## src/rtl/imdct_subband_scheduler.sv

```systemverilog
// imdct_subband_scheduler
// Sequences the IMDCT stage over one compute/windowing/overlap engine shared by
// both channels: 32 subbands x 2 channels = 64 jobs, alternating ch0/ch1 per
// subband. Sideinfo is latched when the stage starts. For each job the block
// drives the channel, the granule base address (subband*18) and the effective
// block type, which accounts for mixed blocks.
//
// Optional feature: define IMDCT_SCHED_WATCHDOG_EN to enable a WAIT-state
// watchdog (WATCHDOG_CYCLES) that aborts a hung job, sets the sticky o_err
// and still completes the stage. Without the macro, o_err is tied to 0 and
// WAIT waits indefinitely.
//
// Engine handshake: o_eng_start is a single-cycle request. o_eng_channel,
// o_eng_base_addr and o_eng_block_type are valid in that cycle and stay stable
// until the next request. The engine answers with a single-cycle i_eng_done.
// i_eng_done is only honoured in WAIT; a pulse in any other state, including
// the request cycle itself, is dropped. i_stage_ready is only honoured in IDLE.
module imdct_subband_scheduler #(
  parameter int WATCHDOG_CYCLES = 1023
) (
  input  logic       clk,
  input  logic       rst,
  input  logic       i_stage_ready,
  input  logic [1:0] i_ch0_block_type,
  input  logic [1:0] i_ch1_block_type,
  input  logic       i_ch0_window_switching_flag,
  input  logic       i_ch1_window_switching_flag,
  input  logic       i_ch0_mixed_block_flag,
  input  logic       i_ch1_mixed_block_flag,
  output logic       o_eng_start,
  output logic       o_eng_channel,
  output logic [9:0] o_eng_base_addr,
  output logic [1:0] o_eng_block_type,
  input  logic       i_eng_done,
  output logic       o_busy,
  output logic       o_stage_done,
  output logic       o_err,
  output logic [1:0] o_dbg_state
);

  typedef enum logic [1:0] {
    S_IDLE  = 2'd0,
    S_ISSUE = 2'd1,
    S_WAIT  = 2'd2,
    S_DONE  = 2'd3
  } state_t;

  state_t     r_state;
  state_t     w_next;

  logic [4:0] r_subband;
  logic       r_channel;
  logic [1:0] r_ch0_bt;
  logic [1:0] r_ch1_bt;
  logic       r_ch0_ws;
  logic       r_ch1_ws;
  logic       r_ch0_mx;
  logic       r_ch1_mx;

  logic       w_accept;
  logic       w_job_done;
  logic       w_last_job;
  logic       w_timeout;

  logic       w_sel_ws;
  logic       w_sel_mx;
  logic [1:0] w_sel_bt;
  logic [9:0] w_sb_ext;

  assign w_accept   = (r_state == S_IDLE) && i_stage_ready;
  assign w_job_done = (r_state == S_WAIT) && i_eng_done;
  assign w_last_job = (r_subband == 5'd31) && r_channel;

`ifdef IMDCT_SCHED_WATCHDOG_EN
  localparam int CW = $clog2(WATCHDOG_CYCLES + 1);

  logic [CW-1:0] r_wd_cnt;
  logic          r_err;

  // Watchdog counter: cleared while issuing, counts each WAIT cycle
  always_ff @(posedge clk) begin
    if (rst) begin
      r_wd_cnt <= '0;
    end else if (r_state == S_ISSUE) begin
      r_wd_cnt <= '0;
    end else if (r_state == S_WAIT) begin
      r_wd_cnt <= r_wd_cnt + 1'b1;
    end
  end

  // Abort after WATCHDOG_CYCLES WAIT cycles with no answer from the engine
  assign w_timeout = (r_state == S_WAIT) && !i_eng_done &&
                     (r_wd_cnt == CW'(WATCHDOG_CYCLES - 1));

  // Sticky error flag, cleared only when a new stage is accepted
  always_ff @(posedge clk) begin
    if (rst) begin
      r_err <= 1'b0;
    end else if (w_accept) begin
      r_err <= 1'b0;
    end else if (w_timeout) begin
      r_err <= 1'b1;
    end
  end

  assign o_err = r_err;
`else
  assign w_timeout = 1'b0;
  assign o_err     = 1'b0;
`endif

  // State register
  always_ff @(posedge clk) begin
    if (rst) begin
      r_state <= S_IDLE;
    end else begin
      r_state <= w_next;
    end
  end

  // Next-state logic
  always_comb begin
    w_next = r_state;
    case (r_state)
      S_IDLE:  if (i_stage_ready) w_next = S_ISSUE;
      S_ISSUE: w_next = S_WAIT;
      S_WAIT: begin
        if (i_eng_done) begin
          w_next = w_last_job ? S_DONE : S_ISSUE;
        end else if (w_timeout) begin
          w_next = S_DONE;
        end
      end
      S_DONE:  w_next = S_IDLE;
      default: w_next = S_IDLE;
    endcase
  end

  // Outputs decoded from the state register
  always_comb begin
    o_eng_start  = (r_state == S_ISSUE);
    o_busy       = (r_state != S_IDLE);
    o_stage_done = (r_state == S_DONE);
    o_dbg_state  = r_state;
  end

  // Sideinfo latch and job position (subband, channel)
  always_ff @(posedge clk) begin
    if (rst) begin
      r_subband <= '0;
      r_channel <= 1'b0;
      r_ch0_bt  <= '0;
      r_ch1_bt  <= '0;
      r_ch0_ws  <= 1'b0;
      r_ch1_ws  <= 1'b0;
      r_ch0_mx  <= 1'b0;
      r_ch1_mx  <= 1'b0;
    end else if (w_accept) begin
      r_subband <= '0;
      r_channel <= 1'b0;
      r_ch0_bt  <= i_ch0_block_type;
      r_ch1_bt  <= i_ch1_block_type;
      r_ch0_ws  <= i_ch0_window_switching_flag;
      r_ch1_ws  <= i_ch1_window_switching_flag;
      r_ch0_mx  <= i_ch0_mixed_block_flag;
      r_ch1_mx  <= i_ch1_mixed_block_flag;
    end else if (w_job_done && !w_last_job) begin
      if (!r_channel) begin
        r_channel <= 1'b1;
      end else begin
        r_channel <= 1'b0;
        r_subband <= r_subband + 5'd1;
      end
    end
  end

  // Job descriptor: channel, base address and effective block type
  always_comb begin
    w_sel_ws = r_channel ? r_ch1_ws : r_ch0_ws;
    w_sel_mx = r_channel ? r_ch1_mx : r_ch0_mx;
    w_sel_bt = r_channel ? r_ch1_bt : r_ch0_bt;
    w_sb_ext = {5'd0, r_subband};

    o_eng_channel   = r_channel;
    // subband * 18 as a shift-add; the maximum 31*18 = 558 fits in 10 bits
    o_eng_base_addr = (w_sb_ext << 4) + (w_sb_ext << 1);

    // The two lowest subbands of a mixed block are always long blocks
    if (!w_sel_ws) begin
      o_eng_block_type = 2'd0;
    end else if (w_sel_mx && (r_subband < 5'd2)) begin
      o_eng_block_type = 2'd0;
    end else begin
      o_eng_block_type = w_sel_bt;
    end
  end

endmodule

```

## config.mk

```make
export PLATFORM = asap7
export DESIGN_NAME = imdct_subband_scheduler
export DESIGN_NICKNAME = d
export VERILOG_FILES = /design/src/rtl/imdct_subband_scheduler.sv
export SDC_FILE = /design/constraint.sdc
export NUM_CORES = 1
export LEC_CHECK = 0
export ABC_CLOCK_PERIOD_IN_PS = 540
export BUFFER_PORTS_ARGS = -buffer_cell BUFx2_ASAP7_75t_R
export CAP_MARGIN = 20
export CORE_MARGIN = 2.5
export CORE_UTILIZATION = 35
export CORNER = TC
export DETAILED_ROUTE_END_ITERATION = 6
export HOLD_SLACK_MARGIN = 8.0
export PLACE_DENSITY = 0.58
export SKIP_CTS_REPAIR_TIMING = 1
export SLEW_MARGIN = 20
export SYNTH_ARGS = -nofsm -noshare
export SYNTH_HDL_FRONTEND = slang
export SYNTH_SLANG_ARGS = --single-unit
export TNS_END_PERCENT = 30
```

## constraint.sdc

```tcl
# times in ps, capacitances in fF
create_clock -name clk -period 540 [get_ports clk]
set_input_delay 81 -clock clk [delete_from_list [all_inputs] [get_ports clk]]
set_output_delay 81 -clock clk [all_outputs]
set_load 0.5 [all_outputs]
```

==> metrics.md, run 1 <==
| Metric | Value |
|---|---|
| Outcome | completed |
| Total of warnings raised by yosys | 1 |
| Seq/Total Area, Yosys | 0.3600 |
| Count of clock tree sinks | 16 |
| Total half-perimeter wirelength after legalization and detailed placement | 214.7 µm |
| Worst-Skew Late Latency | 43 ps |
| Depth of the worst register-to-register path | 3 |
| Largest net degree at the start of global routing | 19 |
| Worst reg-to-reg setup slack | 280 ps |
| Largest area contributor in the netlist | DFFHQNx1 |
| Most area-consuming cells after synthesis | DFFHQNx1, OA211x2, NAND2x1, INVx1, OR3x1 |
| Measured slew at the worst slew-check pin | 154.7 ps |
| Switch Pwr | 17.92 µW |
| Setup repair after global routing missed its margin | no |
| Number of global-route vias before repair | 873 |
| Initial cell density of the core | 0.3814 |
| Internal | 52.33 µW |
| Most utilized layer in the global route result | M2 |
| Number of routed nets with antenna violations | 0 |
| Period utilisation layout | 0.6924 |
| Signed area change from the synthesized netlist to the final layout | 20.24% |
| Critical Path RT | 459 ps |
| Routed length on M3 | 86 µm |
| Synthesized cell area | 12.96 µm² |
| Final Setup Violations | 0 |
| TritonCTS clock tree | done |
| Flip-flop and latch count after synthesis | 16 |
| Max-slew violation count | 0 |
| Chip width | 11.09 µm |
| M2 routed wirelength after detailed routing | 110 µm |
| Net total in the final layout | 142 |
| Sequential share of power | 0.564 |
| Weighted congestion at the end of routability-driven global placement | 0.4810 |
| Sum of overflow across all layers after global routing | 0 |
| Critical register-to-register path endpoint | r_subband[3] |
| Via count | 901 |
| Area post-placement | 15.25 µm² |
| Core region area | 33.99 µm² |
| Max Freq | 2674 MHz |
| Fraction of power spent switching nets | 0.2550 |
| RR Startpoint | o_dbg_state[1] |
| CP endpoint kind | output port |
| Count of max-cap constraint violations | 0 |
| Kind of start point of the critical path | flop |
| Global-route track usage on M3 | 0.03412 |
| Wire per inst | 1.524 µm |
| Hold Path Origin | rst |
| Fraction of final layout cells with drive strength greater than 1 | 0.3984 |
| Via-per-instance ratio | 5.300 |
| M4 capacity usage during global routing | 0.02613 |
| Mean instance size in the synthesized netlist | 0.1223 µm² |
| Final count of hold timing violations | 0 |
| Path type of the worst setup path | flop to output port |
| Clk network pwr share | 0.285 |
| Critical path startpoint | r_subband[3] |
| Wirelength, routed | 259 µm |
| Number of H-tree levels | 1 |
| Fraction of post-synthesis cell area in the top cell type by area | 0.3600 |
| Antenna cell count | 0 |
| Clock-pin slew reported for the worst setup and hold paths after clock tree synthesis | 28 ps |
| Die footprint | 122.9 µm² |
| Relative slew slack | 0.5167 |
| Sum Neg Setup Slack | 0 ps |
| I/O pin count | 31 |
| Endpoint of the worst setup timing path | o_eng_base_addr[8] |
| Maximum vdd drop | 0.001095 V |
| Number of buffers created by CTS | 3 |
| Share of power burned in combinational logic | 0.152 |
| Detailed Route Iter0 Violations | 57 |
| Overall routing resource usage | 0.02657 |
| Arrival time worst endpoint | 293 ps |
| Port Buffers | 28 |
| Worst Clk Skew | 3.176 ps |
| Clock period minus final worst setup slack | 373.9 ps |
| Die height | 11.09 µm |
| Root Buffer | BUFx2 |
| Clock Tree Buf Depth | 2 |
| Residual DRC count | 0 |
| Number of distinct library cell variants in the gate-level netlist after synthesis | 24 |
| Path class of the lowest-slack min-delay path | input port to flop |
| Number of search-and-repair iterations in the first detailed-routing pass | 3 |
| M2 Resource Use GR | 0.06199 |
| Cell row count | 21 |
| M4 routed wirelength | 47 µm |
| Synthesized instance count | 106 |
| Reported leakage power | 13.66 nW |
| Crit path max fanout | 9 |
| Total power after layout | 70.26 µW |
| Post-route cell area | 15.59 µm² |
| Global-route wire length before repair | 424 µm |
| Power density of the placed cells | 4508 nW/µm² |
## synth_stat cells
master    count
AND2x2        3
AND3x1        3
AND3x2        1
AND4x1        1
AO32x1        2
AOI21x1       3
BUFx2         8
BUFx6f        3
DFFHQNx1     16
FAx1          1
INVx1        17
NAND2x1      12
NAND3x1       1
NOR2x1        4
OA211x2      10
OA21x2        1
OAI21x1       4
OR2x6         1
OR3x1         8
OR4x1         2
OR5x1         1
TIELOx1       1
XNOR2x2       1
XOR2x2        2
## registers in the layout (all words and copies together), names as in the netlist
name,cells
o_dbg_state,2
o_eng_channel,1
r_ch0_bt,2
r_ch0_mx,1
r_ch0_ws,1
r_ch1_bt,2
r_ch1_mx,1
r_ch1_ws,1
r_subband,5
## metrics by stage
stage,utilization,std cells,hold WS [ps],setup slack [ps]
after detailed placement,0.4487,166,65.47,216.5
after CTS,0.4586,170,42.13,163.6
final,0.4586,170,43.15,166.1
after global placement,0.4487,166,64.88,221.3
after global routing,0.4586,170,41.40,154.8
after floorplan,-,107,61.42,253.5
## worst max-delay path, stage by stage, from the launching register on
cell,delay (ps)
DFFHQNx1,89
NOR2x1,27
FAx1,42
OR3x1,36
XNOR2x2,38
BUFx2,18
## cell families after synthesis
family,count (synthesis),synth area share
flip-flops,16,0.3600
AO/OA/AOI/OAI,20,0.1789
XOR/XNOR,3,0.03712
adder cells (fa/ha/maj),1,0.01575
AND/OR/NAND/NOR,37,0.2688
buffers and inverters,28,0.1361
other,1,0.003375
## power by group through the flow
| stage | Sequential [mW] | Clock [mW] | Combinational [mW] |
|---|---|---|---|
| floorplan | 0.0405 | 0 | 0.00849 |
| global placement | 0.0411 | 0 | 0.0106 |
| detailed placement | 0.0411 | 0 | 0.0107 |
| CTS | 0.0396 | 0.0206 | 0.0108 |
| global route | 0.0397 | 0.0216 | 0.0116 |
| finish | 0.0396 | 0.0200 | 0.0107 |
## how the worst min path moves through the flow
stage / depth (start not counted) / endpoint
floorplan: 1 / r_subband[4]
global placement: 1 / r_subband[4]
detailed placement: 1 / r_subband[4]
CTS: 2 / o_dbg_state[0]
global route: 2 / o_dbg_state[0]
finish: 2 / o_dbg_state[0]
## cell type report
| class | count | area [µm²] |
|---|---|---|
| Clock buffer | 4 | 0.3353 |
| Tie cell | 2 | 0.08748 |
| Fill cell | 199 | 18.40 |
| Multi-Input combinational cell | 61 | 6.488 |
| Tap cell | 42 | 1.225 |
| Sequential cell | 16 | 4.666 |
| Inverter | 17 | 0.7436 |
| Timing Repair Buffer | 28 | 2.041 |
## metal layers
layer,part of all wire,vias up
M1,-,384
M2,0.42,451
M3,0.33,56
M4,0.18,10
M5,0.054,0
M6,0,0
M7,0,-
## layout by cell type, fill, tap and decap left out, types with 3 or more instances in the layout
master / instances
NAND2x1: 12
OAI21x1: 4
AOI21x1: 3
NOR2x1: 4
OR3x1: 8
BUFx2: 31
OA211x2: 10
DFFHQNx1: 16
AND2x2: 3
AND3x1: 3
INVx1: 17
Note: power is estimated with default switching activity, not from simulation.
==> run 2: changes to the inputs <==
Settings changed: ABC_CLOCK_PERIOD_IN_PS 540 to 390.
Clock period 540 ps to 390 ps, I/O delays scaled along.
==> run 2 against run 1 <==
- first-iteration DRC count is 44% lower
- critical path depth unchanged
- non-clock buffer count is 1 higher
- sequential cell count unchanged
- combinational power grew 40%
- largest cell class unchanged
- global-route usage about the same
- wire length is 3.9% higher
- clock power rose by 43%
- critical path type unchanged
- register-to-register slack worse by 150 ps
- via count increased by 0.78%
==> metrics.md, run 2 (synthesis gave the netlist of run 1 again) <==
| Metric | Value |
|---|---|
| Chip width | 11.09 µm (unchanged) |
| Critical path startpoint | r_subband[3] |
| Number of fill cells | 196 (-1.5%) |
| Sequential share of power | 0.557 (-0.007) |
| Clock-pin slew reported for the worst setup and hold paths after clock tree synthesis | 29 ps (about the same) |
| Detailed Route Iter0 Violations | 32 (-44%) |
| Path type of the worst setup path | flop to output port |
| Switch Pwr | 25.78 µW (+44%) |
| Number of search-and-repair iterations in the first detailed-routing pass | 2 (-1) |
| RR Startpoint | o_eng_channel |
| Critical Path RT | 332 ps (-128 ps) |
| I/O pin count | 31 (unchanged) |
| Via-per-instance ratio | 5.310 (+0.19%) |
| Max incr delay on CP | 89 ps (about the same) |
| Die footprint | 122.9 µm² (unchanged) |
| Clock period minus final worst setup slack | 353.3 ps |
| Power density of the placed cells | 6280 nW/µm² (+39%) |
| Reg area | 4.666 µm² (unchanged) |
| Number of global-route vias before repair | 844 (-3.3%) |
| Arrival time worst endpoint | 295 ps (+2 ps) |
| Worst Clk Skew | 3.365 ps (+0.1892 ps) |
| Root Buffer | BUFx2 |
| Internal | 72.63 µW (+39%) |
| Hold Path Origin | rst |
| TritonCTS clock tree | done |
| Global-route wire length before repair | 410 µm (-3.3%) |
| Slowest stage cell, crit path | DFFHQNx1 |
| Relative slew slack | 0.7036 (+0.1869) |
| Cell row count | 21 (unchanged) |
| Outcome | completed |
| Count of max-cap constraint violations | 0 (unchanged) |
| Max Freq | 2831 MHz |
| Number of buffers created by CTS | 3 (unchanged) |
| Fraction of power spent switching nets | 0.2619 (+0.006874) |
| Setup repair after global routing missed its margin | no |
| Flip-flop count of the largest register, all copies and words added | 5 (unchanged) |
| Share of power burned in combinational logic | 0.152 (about the same) |
| Maximum vdd drop | 0.001473 V (+35%) |
| Max-slew violation count | 0 (unchanged) |
| Most frequent cells in the layout | BUFx2, INVx1, DFFHQNx1 |
| Final count of hold timing violations | 0 (unchanged) |
| Number of routed nets with antenna violations | 0 (unchanged) |
| Count of clock tree sinks | 16 (unchanged) |
| Net total in the final layout | 143 (+0.70%) |
| Wire per inst | 1.573 µm (+3.3%) |
| Final Setup Violations | 0 (unchanged) |
| Sum of overflow across all layers after global routing | 0 (unchanged) |
| Leading cell type in the layout, fill and taps excluded | BUFx2 |
| Path class of the lowest-slack min-delay path | input port to flop |
| Measured slew at the worst slew-check pin | 94.86 ps (-59.80 ps) |
| Clock Tree Buf Depth | 2 (unchanged) |
| Die height | 11.09 µm (unchanged) |
| Sum Neg Setup Slack | 0 ps (unchanged) |
| Port Buffers | 28 (unchanged) |
| Reported leakage power | 13.77 nW (+0.82%) |
| Clk network pwr share | 0.291 (+0.006) |
| Kind of cell with the highest combined delay on the critical path | flip-flops |
| Largest net degree at the start of global routing | 19 (unchanged) |
| Wirelength, routed | 269 µm (+3.9%) |
| Cells along the critical path | NOR2x1 > FAx1 > OR3x1 > XNOR2x2 > BUFx2 |
| Overall routing resource usage | 0.02623 (-0.0003400) |
| Via count | 908 (+0.78%) |
| Antenna cell count | 0 (unchanged) |
| CP Buf/Inv Count | 1 (unchanged) |
| CP endpoint kind | output port |
| Worst-Skew Late Latency | 44 ps (about the same) |
| Register containing the most flip-flops in the final layout | r_subband |
| Weighted congestion at the end of routability-driven global placement | 0.4807 (about the same) |
| Residual DRC count | 0 (unchanged) |
| Number of H-tree levels | 1 (unchanged) |
| Core region area | 33.99 µm² (unchanged) |
| Area of the multi-input gates | 6.488 µm² (unchanged) |
| Signed area change from the synthesized netlist to the final layout | 20.92% |
| Initial cell density of the core | 0.3814 (unchanged) |
| Total half-perimeter wirelength after legalization and detailed placement | 219.1 µm (+2.0%) |
| Period utilisation layout | 0.9058 |
| Crit path max fanout | 9 (unchanged) |
| Kind of start point of the critical path | flop |
| Total power after layout | 98.42 µW (+40%) |
| Fraction of final layout cells with drive strength greater than 1 | 0.4031 (+0.004663) |
-- run 2: final timing paths --
path,to,cells past startpoint,slack (ps)
worst min-delay path,o_dbg_state[0],2,20
worst max-delay path,o_eng_base_addr[8],5,37
worst min register to register,r_subband[4],1,65
worst max register to register,r_subband[3],4,133
-- run 2: routing by layer --
layer	track usage	vias to the layer above	routed length [µm]
M7	0	-	0
M6	0	0	0
M5	0.01333	0	15
M4	0.02841	12	45
M3	0.03487	47	91
M2	0.05604	463	115
M1	-	386	-
-- run 2: per-stage QoR --
stage / hold slack, ps / cells / cell area, µm² / worst slack (ps) / utilization
floorplan: 53.21 / 107 / 13.01 / 126.0 / -
global placement: 64.84 / 167 / 15.34 / 94.10 / 0.4513
detailed placement: 65.72 / 167 / 15.34 / 88.08 / 0.4513
CTS: 18.60 / 171 / 15.67 / 33.98 / 0.4612
global route: 16.50 / 171 / 15.67 / 22.78 / 0.4612
finish: 19.81 / 171 / 15.67 / 36.72 / 0.4612
-- run 2: power by group through the flow --
| stage | combinational, mW | sequential [mW] | clock, mW |
|---|---|---|---|
| finish | 0.0150 | 0.0548 | 0.0286 |
| global route | 0.0160 | 0.0551 | 0.0305 |
| CTS | 0.0151 | 0.0549 | 0.0293 |
| detailed placement | 0.0150 | 0.0570 | 0 |
| global placement | 0.0149 | 0.0570 | 0 |
| floorplan | 0.0117 | 0.0561 | 0 |
-- run 2: final cells by class --
class / count / share of cell area
clock buffers: 4 / 0.02140
inverters: 17 / 0.04744
multi-input cells: 61 / 0.4140
flip-flops and latches: 16 / 0.2977
well taps: 42 / 0.07814
tie cells: 2 / 0.005581
repair buffers: 29 / 0.1358
